**src/rtl/seg7_pkg.sv**
```systemverilog
// Shared definitions for the 7-segment display driver.
// - Digit code: 5 bits. Bit 4 clear -> hex nibble 0..F; bit 4 set -> blank or letter.
// - Segment patterns are {g,f,e,d,c,b,a}, active-low.
// - FSM state type for the conversion controller.
package seg7_pkg;

  localparam int unsigned DigitW = 5;
  typedef logic [DigitW-1:0] digit_t;

  localparam digit_t DIG_BLANK = 5'h10;
  localparam digit_t DIG_H     = 5'h11;

  localparam logic [6:0] SEG_BLANK = 7'h7F;
  localparam logic [6:0] SEG_H     = 7'h09;

  typedef enum logic [1:0] {
    StIdle,
    StConv,
    StDone
  } state_e;

  // Nibble to digit code.
  function automatic digit_t hex_digit(input logic [3:0] nib);
    return {1'b0, nib};
  endfunction

  // Digit code to active-low segment pattern; unknown codes render blank.
  function automatic logic [6:0] seg_encode(input digit_t d);
    logic [6:0] seg;
    case (d)
      5'h00:   seg = 7'h40;
      5'h01:   seg = 7'h79;
      5'h02:   seg = 7'h24;
      5'h03:   seg = 7'h30;
      5'h04:   seg = 7'h19;
      5'h05:   seg = 7'h12;
      5'h06:   seg = 7'h02;
      5'h07:   seg = 7'h78;
      5'h08:   seg = 7'h00;
      5'h09:   seg = 7'h10;
      5'h0A:   seg = 7'h08;
      5'h0B:   seg = 7'h03;
      5'h0C:   seg = 7'h46;
      5'h0D:   seg = 7'h21;
      5'h0E:   seg = 7'h06;
      5'h0F:   seg = 7'h0E;
      DIG_H:   seg = SEG_H;
      default: seg = SEG_BLANK;
    endcase
    return seg;
  endfunction

endpackage

```
**src/rtl/bin2bcd_seq.sv**
```systemverilog
// Sequential double-dabble converter, 8-bit binary to 3-digit BCD.
// Ports:
//   Clock, Reset : system clock, synchronous active-high reset
//   start_i      : load bin_i and begin converting (ignored cycles never overlap a run)
//   bin_i[7:0]   : binary input, sampled with start_i
//   done_o       : high during the cycle whose edge performs the last (8th) iteration
//   bcd_o[11:0]  : {hundreds, tens, units}, valid from the edge after done_o
module bin2bcd_seq (
  input  logic        Clock,
  input  logic        Reset,
  input  logic        start_i,
  input  logic [7:0]  bin_i,
  output logic        done_o,
  output logic [11:0] bcd_o
);

  // {bcd[11:0], bin[7:0]} working register
  logic [19:0] sh_q, sh_d;
  logic [2:0]  cnt_q, cnt_d;
  logic        run_q, run_d;
  logic [19:0] adj;

  always_comb begin
    // Add-3 correction on every BCD nibble >= 5 before the shift
    adj = sh_q;
    for (int i = 0; i < 3; i++) begin
      if (sh_q[8+4*i +: 4] >= 4'd5) begin
        adj[8+4*i +: 4] = sh_q[8+4*i +: 4] + 4'd3;
      end
    end

    sh_d  = sh_q;
    cnt_d = cnt_q;
    run_d = run_q;
    if (start_i) begin
      sh_d  = {12'd0, bin_i};
      cnt_d = 3'd0;
      run_d = 1'b1;
    end else if (run_q) begin
      sh_d  = {adj[18:0], 1'b0};
      cnt_d = cnt_q + 3'd1;
      if (cnt_q == 3'd7) begin
        run_d = 1'b0;
      end
    end
  end

  always_ff @(posedge Clock) begin
    if (Reset) begin
      sh_q  <= '0;
      cnt_q <= '0;
      run_q <= 1'b0;
    end else begin
      sh_q  <= sh_d;
      cnt_q <= cnt_d;
      run_q <= run_d;
    end
  end

  assign done_o = run_q && (cnt_q == 3'd7);
  assign bcd_o  = sh_q[19:8];

endmodule

```
**src/rtl/seg7_display_driver.sv**
```systemverilog
// 4-digit multiplexed common-anode 7-segment driver for the CPU's Dout/Dval pair.
// Shows Value as unsigned decimal (leading zeros blanked) or as "H" + two hex digits.
// Ports:
//   Clock, Reset : system clock, synchronous active-high reset
//   Value[7:0]   : value to display
//   Valid        : display enable; low blanks the outputs but keeps all state
//   Hex          : 1 = hexadecimal, 0 = unsigned decimal
//   Seg[6:0]     : {g,f,e,d,c,b,a}, active-low, registered
//   An[3:0]      : digit anodes, active-low one-hot, An[0] rightmost, registered
//   Busy         : conversion in progress
module seg7_display_driver
  import seg7_pkg::*;
#(
  parameter int unsigned SCAN_DIV = 50000
) (
  input  logic       Clock,
  input  logic       Reset,
  input  logic [7:0] Value,
  input  logic       Valid,
  input  logic       Hex,
  output logic [6:0] Seg,
  output logic [3:0] An,
  output logic       Busy
);

  localparam int unsigned CntW = (SCAN_DIV > 1) ? $clog2(SCAN_DIV) : 1;
  localparam logic [CntW-1:0] CntLast = CntW'(SCAN_DIV - 1);

  state_e            state_q, state_d;
  logic [7:0]        val_q, val_d;
  logic              hex_q, hex_d;
  logic [8:0]        key_q, key_d;
  logic              key_vld_q, key_vld_d;
  logic [3:0][4:0]   digits_q, digits_d;
  logic [3:0][4:0]   new_digits;
  logic [CntW-1:0]   cnt_q, cnt_d;
  logic [1:0]        idx_q, idx_d;
  logic [3:0]        an_q, an_d;
  logic [6:0]        seg_q, seg_d;

  logic              conv_start;
  logic              conv_done;
  logic [11:0]       conv_bcd;
  logic              trigger;
  digit_t            cur_digit;
  logic [3:0]        hund, tens, units;

  bin2bcd_seq u_bin2bcd (
    .Clock   (Clock),
    .Reset   (Reset),
    .start_i (conv_start),
    .bin_i   (Value),
    .done_o  (conv_done),
    .bcd_o   (conv_bcd)
  );

  assign trigger = Valid && (!key_vld_q || ({Hex, Value} != key_q));

  // Digit set that the DONE state commits in a single edge
  always_comb begin
    hund  = conv_bcd[11:8];
    tens  = conv_bcd[7:4];
    units = conv_bcd[3:0];
    new_digits = '0;
    if (hex_q) begin
      new_digits[3] = DIG_H;
      new_digits[2] = DIG_BLANK;
      new_digits[1] = hex_digit(val_q[7:4]);
      new_digits[0] = hex_digit(val_q[3:0]);
    end else begin
      new_digits[3] = DIG_BLANK;
      new_digits[2] = (hund == 4'd0) ? DIG_BLANK : hex_digit(hund);
      new_digits[1] = ((hund == 4'd0) && (tens == 4'd0)) ? DIG_BLANK : hex_digit(tens);
      new_digits[0] = hex_digit(units);
    end
  end

  // Conversion controller
  always_comb begin
    state_d    = state_q;
    val_d      = val_q;
    hex_d      = hex_q;
    key_d      = key_q;
    key_vld_d  = key_vld_q;
    digits_d   = digits_q;
    conv_start = 1'b0;
    unique case (state_q)
      StIdle: begin
        if (trigger) begin
          val_d = Value;
          hex_d = Hex;
          if (Hex) begin
            state_d = StDone;
          end else begin
            conv_start = 1'b1;
            state_d    = StConv;
          end
        end
      end
      StConv: begin
        if (conv_done) begin
          state_d = StDone;
        end
      end
      StDone: begin
        digits_d  = new_digits;
        key_d     = {hex_q, val_q};
        key_vld_d = 1'b1;
        state_d   = StIdle;
      end
      default: state_d = StIdle;
    endcase
  end

  // Digit scan and registered outputs
  always_comb begin
    cnt_d = cnt_q + CntW'(1);
    idx_d = idx_q;
    if (cnt_q == CntLast) begin
      cnt_d = '0;
      idx_d = idx_q + 2'd1;
    end

    cur_digit = digits_q[idx_q];
    an_d      = 4'b1111;
    seg_d     = SEG_BLANK;
    if (Valid && (cur_digit != DIG_BLANK)) begin
      an_d  = ~(4'b0001 << idx_q);
      seg_d = seg_encode(cur_digit);
    end
  end

  always_ff @(posedge Clock) begin
    if (Reset) begin
      state_q   <= StIdle;
      val_q     <= '0;
      hex_q     <= 1'b0;
      key_q     <= '0;
      key_vld_q <= 1'b0;
      digits_q  <= {4{DIG_BLANK}};
      cnt_q     <= '0;
      idx_q     <= '0;
      an_q      <= 4'b1111;
      seg_q     <= SEG_BLANK;
    end else begin
      state_q   <= state_d;
      val_q     <= val_d;
      hex_q     <= hex_d;
      key_q     <= key_d;
      key_vld_q <= key_vld_d;
      digits_q  <= digits_d;
      cnt_q     <= cnt_d;
      idx_q     <= idx_d;
      an_q      <= an_d;
      seg_q     <= seg_d;
    end
  end

  assign An   = an_q;
  assign Seg  = seg_q;
  assign Busy = (state_q != StIdle);

endmodule

```
**config.mk**
```make
export PLATFORM = ihp-sg13g2
export DESIGN_NAME = seg7_display_driver
export DESIGN_NICKNAME = d
export VERILOG_FILES = /design/src/rtl/seg7_pkg.sv /design/src/rtl/bin2bcd_seq.sv /design/src/rtl/seg7_display_driver.sv
export SDC_FILE = /design/constraint.sdc
export NUM_CORES = 1
export LEC_CHECK = 0
export BUFFER_PORTS_ARGS = -buffer_cell sg13g2_buf_4
export CORE_UTILIZATION = 55
export DETAILED_ROUTE_END_ITERATION = 6
export HOLD_SLACK_MARGIN = 0.12
export PLACE_DENSITY = 0.75
export SLEW_MARGIN = 40
export SYNTH_ARGS = -nofsm -noshare
export SYNTH_HDL_FRONTEND = slang
export SYNTH_SLANG_ARGS = --single-unit
export TNS_END_PERCENT = 1
```
**constraint.sdc**
```tcl
create_clock -name Clock -period 2 [get_ports Clock]
set_input_delay 0.3 -clock Clock [delete_from_list [all_inputs] [get_ports Clock]]
set_output_delay 0.3 -clock Clock [all_outputs]
set_load 0.005 [all_outputs]
```
* Yosys cells after proc, flatten, opt, wreduce, memory -nomap -nowiden
Memories as Yosys holds them, arrays and structs flattened. A register that Yosys moved wholly into a read port is not among the register bits.
Index checks and enable logic that the tools add are counted.
Widths: inputs -> output; s select.
** Word-level totals
- Bits in registers :: 87
- Latch bits :: 0
- Bits in writable memories :: 0
- ROM bits :: 224
- Input bits :: 12
- Output and inout bits :: 12
- Logic and storage cells :: 74
- Memories :: 1
** Memory list
- (no name shown) :: words 32, width 7, read ports 1, clocked after memory_dff 1, write ports 0, RTL line seg7_pkg.sv:30 : case (d)
** Cells by class
- Add/sub/neg operators :: 6
- $mul :: 0
- Divide/modulo/power cells :: 0
- Order comparisons :: 4
- Equal/unequal tests :: 8
- Shift operators :: 1
- Multiplexer cells :: 20
- Bitwise operators :: 2
- Reduce and logical (&&, ||, !) cells :: 16
** Operator list (count)
- $add 16x1->16 const B :: 1
- $eq 16x16->1 const B :: 1
- $mux 16 :: 1
- $mux 8 :: 2
- $mux 5 :: 3
- $ge 4x3->1 const B :: 3
- $bmux 5 s2 :: 1
- $ne 9x9->1 :: 1
- $add 4x2->4 const B :: 2
- $logic_not 4->1 :: 2
- $mux 4 :: 2
- $mux 1 :: 6
- $mux 2 :: 3
- $reduce_or 2->1 :: 3
- $ne 5x5->1 const B :: 1
- $logic_and 1x1->1 :: 4
- $ne 2x2->1 const B :: 2
- $not 4->4 :: 1
- $pmux 2 s2 :: 1
- $reduce_and 2->1 :: 2
- $reduce_bool 2->1 :: 2
- $shl 1x2->4 const A :: 1
- $add 3x1->3 const B :: 1
- $add 3x2->3 const B :: 1
- other kinds (10) :: 10

* Longest topological paths before layout
Gate-level depths: netlist of the first run.
- Word-level depth :: 6
- Gate-level depth with buffers :: 8
- Mapped depth without buffers :: 5

* Modules after synthesis
A second synthesis of the first run with hierarchy kept.
** Unflattened totals
- Cell total of the unflattened synthesis :: 500
- Area, all modules :: 8739.6 um^2
** Modules (own cells, without submodules)
- seg7_display_driver :: instances 1, cells each 359, area an instance 6228.6 um^2, sequential area each 3184.3 um^2
- bin2bcd_seq :: instances 1, cells each 141, area an instance 2511.0 um^2, sequential area each 1175.7 um^2

* Worst setup path after synthesis of the first run
No wires, ideal clock.
- Path kind :: input -> register
- Start :: input Value[6]
- End :: register hex_q
- Library setup time :: 0.118 ns
- Arrival :: 1.078 ns
- Required time :: 1.882 ns
- Path slack :: 0.804 ns
- Stages on the path :: 7
- Buffers on the path :: 2
- Cells stage by stage :: xor2_1 > nor4_2 > and4_1 > buf_8 > nor3_2 > buf_8 > mux2_1
** On the way
- Cells in the longest elaborated chain, start to end :: 4
** Ends and longest elaborated chain
- start: declaration :: RTL line seg7_display_driver.sv:18 : input logic [7:0] Value,
- $ne 9x9->1 :: RTL line seg7_display_driver.sv:57 : assign trigger = Valid && (!key_vld_q || ({Hex, Value} != key_q));
- $logic_or 1x1->1 :: RTL line seg7_display_driver.sv:57
- $logic_and 1x1->1 :: RTL line seg7_display_driver.sv:57
- $reduce_and 2->1 (no source line)
- end signal: assignment :: RTL line seg7_display_driver.sv:137 : hex_q <= 1'b0;
- end signal: assignment :: RTL line seg7_display_driver.sv:148 : hex_q <= hex_d;
- end: declaration :: RTL line seg7_display_driver.sv:31 : logic hex_q, hex_d;
Every way passes these cells.
A chain may end at the register's enable or synchronous reset.

* Worst setup path in the final report of the first run
- Start :: register idx_q[0]
- End :: register seg_q[4] (netlist: Seg[4])
** On the way
- Cells in the longest elaborated chain, start to end :: 6
** Ends and longest elaborated chain
- start: declaration :: RTL line seg7_display_driver.sv:37 : logic [1:0] idx_q, idx_d;
- start signal: assignment :: RTL line seg7_display_driver.sv:153 : idx_q <= idx_d;
- $bmux 5 s2 * :: RTL line seg7_display_driver.sv:124 : cur_digit = digits_q[idx_q];
- $mux 5 (implied by the code) * :: RTL line seg7_display_driver.sv:124
- $ne 5x5->1 :: RTL line seg7_display_driver.sv:127 : if (Valid && (cur_digit != DIG_BLANK)) begin
- $logic_and 1x1->1 :: RTL line seg7_display_driver.sv:127
- $not 1->1 (no source line)
- $reduce_or 2->1 (no source line)
- end: declaration :: RTL line seg7_display_driver.sv:39 : logic [6:0] seg_q, seg_d;
Every way passes the cells marked *; elsewhere a longest branch is shown, timed or not. The select of a mux whose other input is x is not followed.

==> impl_metrics.env, run 1 <==
export IMPL_status="finished with violations"
export IMPL_violations="max-fanout violations"
export IMPL_ant_nets=0
export IMPL_grt_start_max_net_pins=17
export IMPL_well_tap_count=0
export IMPL_antennaDiodeCount=0
export IMPL_drive_gt1_share_pct=11.01
export IMPL_hold_depth=3
export IMPL_antenna_found_initial=0
export IMPL_track_usage_pct=7.374
export IMPL_port_buffers=23
export IMPL_ys_seq_area_share_pct=48.38
export IMPL_cp_required_ns=2.22
export IMPL_worstMarginPinSlew_ns=0.3501
export IMPL_numCtsBuffers=17
export IMPL_peakVddDrop_mv=3.489
export IMPL_internal_power_uw=3148
export IMPL_avgSynthCellArea_um2=17.33
export IMPL_hold_class="in -> reg"
export IMPL_critPathMaxStageDelay_ns=0.27
export IMPL_vias=3680
export IMPL_yosys_warnings=1
export IMPL_cts_tree="built"
export IMPL_cts_setup_buffers=0
export IMPL_ctsHoldBuffers=0
export IMPL_setup_tns_ns=0
export IMPL_swShare_pct=16.10
export IMPL_critPathTopFamily="compound AO/OA/AOI/OAI gates"
export IMPL_post_drt_wl_per_cell_um=20.97
export IMPL_setup_viol=0
export IMPL_path_cells="buf_1 > mux2_1 > a22oi_1 > nand2_2 > or4_1 > a21o_1"
export IMPL_grt_pass1_vias=3792
export IMPL_root_buffer="buf_4"
export IMPL_r2r_end="Seg[4]$_SDFF_PP1_"
export IMPL_cp_start_kind="flop"
export IMPL_rsz0062_at_grt="no"
export IMPL_num_fill_cells=820
export IMPL_syn2layout_area_growth_pct=11.94
export IMPL_crit_fanout=8
export IMPL_final_cell_mix="dfrbpq_1 (89), tiehi (89), nor2_1 (42), nand2_1 (40), buf_1 (37)"
export IMPL_period_share_pct=75.63
export IMPL_drv_slew=0
export IMPL_core_region_area_mm2=0.01593
export IMPL_powerDensity_mw_per_mm2=371.9
export IMPL_cp_arrival_ns=1.73
export IMPL_fp_dieH_um=163.0
export IMPL_p_total_uw=3752
export IMPL_drv_fanout=1
export IMPL_initial_utilization_pct=56.58
export IMPL_slew_headroom_pct=86.04
export IMPL_synthesis_area_mm2=0.009012
export IMPL_vias_per_cell=5.705
export IMPL_clockBufferDepth=2
export IMPL_rrSetupSlack_ns=0.49
export IMPL_max_cap_viol_count=0
export IMPL_skew_ns=0.003933
export IMPL_cts_htree_levels=4
export IMPL_p_sw_uw=604.1
export IMPL_reg2reg_depth=6
export IMPL_syn_instance_count=520
export IMPL_die_area_mm2=0.02657
export IMPL_crit_type="reg -> reg"
export IMPL_reg2reg_from="idx_q[0]$_SDFFE_PP0P_"
export IMPL_route_detailed_drc=0
export IMPL_hpwl_um=10350
export IMPL_cpMaxStageDelayCell="dfrbpq_1"
export IMPL_clkLatencyLatePin_ns=0.33
export IMPL_worst_path_buf_inv=1
export IMPL_drt_iter0_drc=180
export IMPL_max_clock_freq_mhz=661.1
export IMPL_firstDrtPassIters=4
export IMPL_setup_ws_ns=0.4874
export IMPL_hold_end="u_bin2bcd.sh_q[0]$_SDFFE_PP0P_"
export IMPL_ios=24
export IMPL_nets=652
export IMPL_pre_cts_slack_ns=0.4627
export IMPL_pwr_share_seq_pct=65.5
export IMPL_drt_total_wl_um=13530
export IMPL_final_hold_violation_count=0
export IMPL_pwr_share_comb_pct=6.3
export IMPL_p_leak_uw=0.4102
export IMPL_min_delay_start="Value[0]"
export IMPL_synth_distinct_cells=41
export IMPL_clk_pin_slew_ns=0.04
export IMPL_gp_congestion=0.4909
export IMPL_ctsResizeCount=0
export IMPL_critPathCaptureType="flop"
export IMPL_synth_seq_cells=89
export IMPL_gr_total_overflow=0
export IMPL_die_w_um=163.0
export IMPL_regArea_mm2=0.004360
export IMPL_ys_flop_type="dfrbpq_1"
export IMPL_p_clk_share_pct=28.3
export IMPL_grt_pass1_wl_um=22840
export IMPL_period_needed_ns=1.513
export IMPL_std_cell_rows=33
export IMPL_cts_sinks=89
export IMPL_multi_input_area_mm2=0.003957
==> state kept, by name, summed over array words and instances, names as in the netlist <==
| signal | cells |
|---|---|
| u_bin2bcd.cnt_q | 3 |
| u_bin2bcd.sh_q | 20 |
| u_bin2bcd.run_q | 1 |
| state_q | 2 |
| Seg | 7 |
| key_vld_q | 1 |
| cnt_q | 16 |
| key_q | 9 |
| digits_q | 15 |
| val_q | 8 |
| hex_q | 1 |
| idx_q | 2 |
| An | 4 |
==> worst max-delay path by stage <==
| stage | start | slack (ns) | endpoint | depth (start not counted) |
|---|---|---|---|---|
| 6_report | idx_q[0]$_SDFFE_PP0P_ | 0.49 | Seg[4]$_SDFF_PP1_ | 6 |
| 5_1_grt | idx_q[0]$_SDFFE_PP0P_ | 0.37 | Seg[0]$_SDFF_PP1_ | 6 |
| 4_1_cts | idx_q[0]$_SDFFE_PP0P_ | 0.51 | Seg[5]$_SDFF_PP1_ | 7 |
| 3_5_place_dp | Value[5] | 0.46 | u_bin2bcd.sh_q[2]$_SDFFE_PP0P_ | 7 |
| 3_3_place_gp | Value[5] | 0.49 | u_bin2bcd.sh_q[3]$_SDFFE_PP0P_ | 7 |
| 2_1_floorplan | Value[6] | 0.80 | hex_q$_SDFFE_PP0P_ | 7 |
==> metrics by stage <==
step	util [%]	hold slack (ns)	area, µm²	std cells
floorplan	-	0.2730	9651	608
finish	63.34	0.1567	10090	645
CTS	63.24	0.1220	10070	644
global placement	60.54	0.2918	9642	620
detailed placement	60.54	0.2943	9642	620
global route	63.34	0.1429	10090	645
==> tightest hold or removal path: stages <==
cell,delay (ns)
buf_4,0.06
nand3_1,0.04
a21oi_1,0.05
==> cells in the mapped netlist, types with 2 or more instances <==
cell type / instances / area, µm²
a21o_1: 3 / 38.10
a21oi_1: 36 / 326.6
a221oi_1: 9 / 130.6
a22oi_1: 10 / 108.5
and2_1: 10 / 90.72
and4_1: 6 / 87.09
buf_1: 29 / 210.5
buf_16: 3 / 136.1
buf_2: 5 / 45.36
buf_4: 6 / 87.09
buf_8: 6 / 141.5
dfrbpq_1: 89 / 4360
inv_1: 11 / 59.88
mux2_1: 27 / 489.9
nand2_1: 40 / 290.3
nand2b_1: 3 / 27.22
nand3_1: 16 / 145.2
nand3b_1: 5 / 63.50
nand4_1: 7 / 76.20
nor2_1: 42 / 304.8
nor2_2: 9 / 97.98
nor2b_1: 30 / 272.2
nor3_1: 30 / 272.2
nor3_2: 12 / 196.0
nor4_2: 2 / 43.55
o21ai_1: 25 / 226.8
or2_1: 4 / 36.29
xnor2_1: 11 / 159.7
xor2_1: 22 / 319.3
==> power by group through the flow <==
stage / logic, µW / registers (µW) / clock network (µW)
after global routing: 264 / 2460 / 1150
after global placement: 226 / 2480 / 0
final: 236 / 2460 / 1060
after detailed placement: 231 / 2480 / 0
after floorplan: 190 / 2470 / 0
after CTS: 232 / 2460 / 1080
==> cells by family after synthesis <==
kind of cell,synth area share [%]
AND/OR/NAND/NOR,23.36
buffers and inverters,7.631
XOR/XNOR,5.315
other,0.08053
multiplexers,5.859
AO/OA/AOI/OAI,9.378
flip-flops,48.38
==> per-layer routing <==
| layer | global-route usage [%] | share of wire, % | wire length, µm |
|---|---|---|---|
| Metal5 | 0 | 0 | 0 |
| Metal3 | 11.22 | 42 | 5679 |
| Metal2 | 19.15 | 56 | 7614 |
| Metal4 | 0 | 1.7 | 231 |
==> final cells by class <==
| type | count | area share [%] |
|---|---|---|
| clock buffers | 17 | 3.885 |
| clock inverters | 7 | 0.3777 |
| inverters | 12 | 0.6655 |
| multi-input cells | 369 | 39.23 |
| flip-flops and latches | 89 | 43.22 |
| tie cells | 89 | 6.403 |
| repair buffers | 62 | 6.223 |
No activity file was read; power rests on OpenSTA's default activity.
==> inputs of run 2 (changes only) <==
- ABC_AREA: not set -> 1
- CORE_UTILIZATION: 55 -> 54
- PLACE_DENSITY: 0.75 -> 0.77
- clock period: 2 -> 1.35 ns (I/O delays scaled with it)
==> run 2 against run 1 <==
The flow still finishes with violations (max-fanout violations). Clock-buffer cell count unchanged. Final cell count up 9.8%. Synthesized cell count up 3.7%. Cell area down 1.7%. Setup slack worse by 0.45 ns. First-iteration DRC count up 40%. Hold slack better by 0.0059 ns. Critical endpoint is now val_q[0]$_SDFFE_PP0P_. Utilization up 6.0 points. Synthesized area down 11%. Critical path depth up 7.
==> impl_metrics.env, run 2 <==
export IMPL_ant_nets=0
export IMPL_fin_cells=708
export IMPL_ys_seq_area_share_pct=54.06
export IMPL_endpoint="val_q[0]$_SDFFE_PP0P_"
export IMPL_critPathMaxStageDelay_ns=0.38
export IMPL_port_buffers=23
export IMPL_critPathTopFamily="buffers and inverters"
export IMPL_worst_path_buf_inv=6
export IMPL_min_delay_start="Reset"
export IMPL_pwr_share_comb_pct=7.2
export IMPL_drv_slew=0
export IMPL_clkLatencyLatePin_ns=0.34
export IMPL_max_cap_viol_count=0
export IMPL_initial_utilization_pct=56.45
export IMPL_fp_dieH_um=157.2
export IMPL_wl_metal3_um=5653
export IMPL_grt_start_max_net_pins=17
export IMPL_drv_fanout=1
export IMPL_reg2reg_depth=10
export IMPL_period_share_pct=97.51
export IMPL_hold_class="in -> reg"
export IMPL_well_tap_count=0
export IMPL_synth_distinct_cells=26
export IMPL_syn_instance_count=539
export IMPL_synthesis_area_mm2=0.008065
export IMPL_max_clock_freq_mhz=759.6
export IMPL_largest_reg_flops=20
export IMPL_crit_fanout=8
export IMPL_numCtsBuffers=17
export IMPL_r2r_end="cnt_q[15]$_SDFF_PP0_"
export IMPL_avgSynthCellArea_um2=14.96
export IMPL_peakVddDrop_mv=7.846
export IMPL_cts_tree="built"
export IMPL_antennaDiodeCount=0
export IMPL_num_fill_cells=691
export IMPL_swShare_pct=16.80
export IMPL_top_register="u_bin2bcd.sh_q"
export IMPL_pwr_share_seq_pct=65.3
export IMPL_place_area_mm2=0.009204
export IMPL_grt_pass1_wl_um=23080
export IMPL_status="finished with violations"
export IMPL_wl_metal4_um=370
export IMPL_internal_power_uw=4719
export IMPL_die_w_um=157.2
export IMPL_yosysTopAreaCell="dfrbpq_1"
export IMPL_track_usage_pct=8.016
export IMPL_synth_seq_cells=89
export IMPL_p_leak_uw=0.3244
export IMPL_cp_depth=13
export IMPL_p_clk_share_pct=27.6
export IMPL_clockBufferDepth=2
export IMPL_setup_viol=0
export IMPL_cts_sinks=89
export IMPL_pre_cts_slack_ns=-0.05457
export IMPL_critPathCaptureType="flop"
export IMPL_synth_area_top_cells="dfrbpq_1 (54%), nand2_1 (6.9%), a21oi_1 (6.5%)"
export IMPL_firstDrtPassIters=4
export IMPL_rrSetupSlack_ns=0.09
export IMPL_drt_total_wl_um=14070
export IMPL_final_cell_mix="tiehi (89), dfrbpq_1 (87), nand2_1 (75), inv_1 (71), nor2_1 (60)"
export IMPL_startpoint="Value[0]"
export IMPL_vias=3924
export IMPL_slew_headroom_pct=92.10
export IMPL_cpMaxStageDelayCell="dlygate4sd3_1"
export IMPL_top_regs="u_bin2bcd.sh_q: 20 flops, cnt_q: 16 flops, digits_q: 15 flops"
export IMPL_post_route_util_pct=69.38
export IMPL_violations="max-fanout violations"
export IMPL_std_cell_rows=31
export IMPL_final_hold_violation_count=0
export IMPL_root_buffer="buf_4"
export IMPL_p_sw_uw=952.7
export IMPL_metal2_length_um=8044
export IMPL_rsz0062_at_grt="yes"
export IMPL_gp_congestion=0.4546
export IMPL_die_area_mm2=0.02472
export IMPL_post_drt_wl_per_cell_um=19.87
export IMPL_core_region_area_mm2=0.01429
export IMPL_syn2layout_area_growth_pct=22.90
export IMPL_cp_required_ns=1.55
export IMPL_reg2reg_from="cnt_q[0]$_SDFF_PP0_"
export IMPL_ios=24
export IMPL_synth_most_common_cell="dfrbpq_1"
export IMPL_cts_htree_levels=4
export IMPL_netlist_top_cells_count="dfrbpq_1 (89), nand2_1 (77), inv_1 (69)"
export IMPL_setup_ws_ns=0.03358
export IMPL_yosys_warnings=1
export IMPL_drt_iter0_drc=252
export IMPL_hpwl_um=10860
export IMPL_antenna_found_initial=0
export IMPL_cp_arrival_ns=1.51
export IMPL_clk_pin_slew_ns=0.03
export IMPL_drive_gt1_share_pct=11.16
export IMPL_dp_cells=670
export IMPL_synth_top_area_share_pct=54.06
export IMPL_route_detailed_drc=0
export IMPL_skew_ns=0.01131
export IMPL_ys_flop_type="dfrbpq_1"
export IMPL_grt_pass1_vias=3810
export IMPL_cp_start_kind="input pin"
export IMPL_vias_per_cell=5.542
export IMPL_worstMarginPinSlew_ns=0.1982
export IMPL_nets=715
export IMPL_postLayoutCellArea_mm2=0.009912
export IMPL_layout_commonest_cell="tiehi"
export IMPL_path_cells="dlygate4sd3_1 > buf_8 > inv_1 > nor2_1 > nor3_1 > nand4_1 > buf_2 > nand2_1 > nor2_2 > buf_4 > inv_1 > nand2_1 > a21oi_1"
export IMPL_powerDensity_mw_per_mm2=572.2
export IMPL_period_needed_ns=1.316
export IMPL_crit_type="in -> reg"
export IMPL_gr_total_overflow=0
## run 2: cell types whose count changed after synthesis, sizes merged, moves of 20 or more
| cell | delta |
|---|---|
| xor2 | -20 |
| a21oi | +21 |
| nand2 | +39 |
| buf | -24 |
| inv | +57 |
| mux2 | -27 |
## run 2: tightest hold or removal path, stage by stage
cell	delay, ns
buf_4	0.08
inv_1	0.08
o21ai_1	0.06
a21oi_1	0.04
## run 2: through the flow
step           hold WS [ns]  power [µW]  TNS (ns)
6_report             0.1626        5672         0
5_1_grt              0.1500        5863   -0.1796
4_1_cts              0.1529        5684         0
3_5_place_dp         0.2678        4101  -0.09669
3_3_place_gp         0.2559        4086         0
2_1_floorplan        0.2392        3965         0
## run 2: power groups by stage
stage	Sequential [µW]	Clock [µW]	Combinational, µW
final	3700	1560	406
after global routing	3710	1700	454
after CTS	3700	1600	382
after detailed placement	3740	0	362
after global placement	3740	0	350
after floorplan	3720	0	248
## run 2: layout make-up
cell class / count / area [µm²] / area share [%]
inverters: 69 / 384.7 / 3.881
flip-flops and latches: 89 / 4364 / 44.02
clock buffers: 17 / 391.9 / 3.954
tie cells: 89 / 645.9 / 6.517
repair buffers: 82 / 910.8 / 9.189
clock inverters: 7 / 38.10 / 0.3844
multi-input cells: 355 / 3177 / 32.05
## run 2: worst min path at each step
| stage | depth (start not counted) | end |
|---|---|---|
| floorplan | 1 | state_q[1]$_SDFFE_PP0P_ |
| global placement | 1 | state_q[1]$_SDFFE_PP0P_ |
| detailed placement | 1 | state_q[1]$_SDFFE_PP0P_ |
| CTS | 4 | key_q[7]$_SDFFE_PP0P_ |
| global route | 5 | u_bin2bcd.sh_q[3]$_SDFFE_PP0P_ |
| finish | 4 | key_q[7]$_SDFFE_PP0P_ |
## run 2: timing repair
action,in CTS,in global routing
hold endpoints to repair,12,0
endpoints found under the setup margin,3,45
pin swaps,0,3
resized for setup,3,23
hold buffers,10,0
setup buffers,0,4
## run 2: logic make-up after synthesis
group           count (synthesis)  share of synthesized area (%)
flops                          89                          54.06
xor+xnor                        4                         0.7199
buf+inv                        94                          6.952
other cells                     1                        0.08999
simple gates                  232                          23.92
compound gates                119                          14.26
## run 2: routing by layer
metal   part of all wire [%]  vias to the layer above  global-route usage, %
Metal5                     0                        -                      0
Metal4                   2.6                        0                      0
Metal3                    40                      103                  11.65
Metal2                    57                     1728                  21.51
Metal1                     -                     2093                      -
==> inputs of run 3 (changes only) <==
- PLACE_DENSITY: 0.77 -> 0.85
==> run 3 against run 2 <==
The run ends with max-fanout violations, negative setup slack unresolved. Via count about the same. Clock skew decreased by 0.0090 ns. Routed wire length down 0.14%. Utilization barely moved. Non-clock buffer count unchanged. Critical path type unchanged. Largest cell class unchanged.
==> impl_metrics.env, run 3 (same netlist as run 2, synthesis figures left out) <==
export IMPL_crit_fanout=8
export IMPL_top_register="u_bin2bcd.sh_q"
export IMPL_drv_slew=0
export IMPL_syn2layout_area_growth_pct=22.97
export IMPL_cts_tree="built"
export IMPL_antennaDiodeCount=0
export IMPL_rrSetupSlack_ns=0.03
export IMPL_violations="max-fanout violations, negative setup slack"
export IMPL_reg2reg_from="cnt_q[0]$_SDFF_PP0_"
export IMPL_reg2reg_depth=10
export IMPL_largest_reg_flops=20
export IMPL_root_buffer="buf_4"
export IMPL_status="finished with violations"
export IMPL_fp_dieH_um=157.2
export IMPL_die_w_um=157.2
export IMPL_fin_cells=708
export IMPL_setup_ws_ns=-0.01515
export IMPL_grt_pass1_vias=3937
export IMPL_r2r_end="cnt_q[15]$_SDFF_PP0_"
export IMPL_post_route_util_pct=69.42
export IMPL_period_needed_ns=1.365
export IMPL_powerDensity_mw_per_mm2=572.3
export IMPL_crit_type="in -> reg"
export IMPL_die_area_mm2=0.02472
export IMPL_hpwl_um=10680
export IMPL_cp_required_ns=1.54
export IMPL_clkLatencyLatePin_ns=0.33
export IMPL_nets=715
export IMPL_grt_pass1_wl_um=23130
export IMPL_ant_nets=0
export IMPL_cts_htree_levels=4
export IMPL_cp_arrival_ns=1.56
export IMPL_final_cell_mix="dfrbpq_1 (89), tiehi (89), inv_1 (75), nand2_1 (74), nor2_1 (63)"
export IMPL_period_share_pct=101.1
export IMPL_clk_pin_slew_ns=0.03
export IMPL_min_delay_start="Value[3]"
export IMPL_vias_per_cell=5.540
export IMPL_top_regs="u_bin2bcd.sh_q: 20 flops, cnt_q: 16 flops, digits_q: 15 flops"
export IMPL_antenna_found_initial=0
export IMPL_route_detailed_drc=0
export IMPL_cts_sinks=89
export IMPL_post_drt_wl_per_cell_um=19.84
export IMPL_hold_depth=5
export IMPL_gp_congestion=0.4851
export IMPL_hold_end="u_bin2bcd.sh_q[3]$_SDFFE_PP0P_"
export IMPL_max_cap_viol_count=0
export IMPL_vias=3922
export IMPL_drt_iter0_drc=240
export IMPL_initial_utilization_pct=56.45
export IMPL_final_hold_violation_count=0
export IMPL_wl_metal3_um=5592
export IMPL_gr_total_overflow=0
export IMPL_slew_headroom_pct=89.65
export IMPL_max_clock_freq_mhz=732.5
export IMPL_track_usage_pct=8.073
export IMPL_p_leak_uw=0.3273
export IMPL_ios=24
export IMPL_clockBufferDepth=2
export IMPL_cp_start_kind="input pin"
export IMPL_std_cell_rows=31
export IMPL_setup_tns_ns=-0.05140
export IMPL_drt_total_wl_um=14050
export IMPL_setup_viol=9
export IMPL_dp_cells=666
export IMPL_drv_fanout=1
export IMPL_critPathCaptureType="flop"
export IMPL_p_total_uw=5676
export IMPL_wl_metal4_um=754
export IMPL_port_buffers=23
export IMPL_drive_gt1_share_pct=10.31
export IMPL_rsz0062_at_grt="yes"
export IMPL_numCtsBuffers=17
export IMPL_finalHoldWorstSlack_ns=0.1569
export IMPL_skew_ns=0.002272
export IMPL_metal2_length_um=7682
export IMPL_worstMarginPinSlew_ns=0.2595
export IMPL_grt_start_max_net_pins=17
export IMPL_well_tap_count=0
export IMPL_core_region_area_mm2=0.01429
export IMPL_firstDrtPassIters=4
export IMPL_hold_class="in -> reg"
export IMPL_peakVddDrop_mv=8.451
==> run 3: cell type report <==
cell class / instances / area, µm²
multi-input cells: 355 / 3188
clock inverters: 7 / 38.10
inverters: 69 / 377.4
flip-flops and latches: 89 / 4360
fillers: 661 / 4369
tie cells: 89 / 645.9
clock buffers: 17 / 391.9
repair buffers: 82 / 916.3
==> run 3: worst max-delay path, cell delays in order <==
cell	delay, ns
dlygate4sd3_1	0.38
buf_4	0.09
xor2_1	0.10
a221oi_1	0.12
nand4_1	0.16
nand3_1	0.11
buf_2	0.12
nand2_2	0.07
buf_4	0.11
a221oi_1	0.09
==> run 3: timing repair <==
item	CTS	global route
gates resized for setup	0	21
endpoints found under the setup margin	0	54
setup buffers	0	7
hold buffers	11	0
endpoints found under the hold margin	14	0
==> run 3: how the worst max path moves through the flow <==
stage	from	end	cells after the start
2_1_floorplan	cnt_q[0]$_SDFF_PP0_	cnt_q[15]$_SDFF_PP0_	9
3_3_place_gp	Value[4]	val_q[5]$_SDFFE_PP0P_	10
3_5_place_dp	Value[5]	u_bin2bcd.sh_q[6]$_SDFFE_PP0P_	10
4_1_cts	Hex	u_bin2bcd.sh_q[6]$_SDFFE_PP0P_	11
5_1_grt	Hex	u_bin2bcd.cnt_q[0]$_SDFFE_PP0P_	10
6_report	Hex	u_bin2bcd.sh_q[13]$_SDFFE_PP0P_	10
==> run 3: power by group <==
group	switching, µW	internal, µW
combinational	245	162
clock	658	909
sequential	53.2	3650
total	956	4720
==> run 3: metrics by stage <==
| step | instance area [µm²] | setup WS [ns] |
|---|---|---|
| 6_report | 9918 | -0.01515 |
| 5_1_grt | 9918 | -0.08866 |
| 4_1_cts | 9769 | 0.006530 |
| 3_5_place_dp | 9159 | -0.04006 |
| 3_3_place_gp | 9159 | 0.03940 |
| 2_1_floorplan | 8704 | 0.06445 |
==> run 3: layer usage <==
metal | track usage (%) | share of wire [%]
Metal2 | 21.44 | 55
Metal3 | 11.82 | 40
Metal4 | 0.1102 | 5.4
Metal5 | 0 | 0.14
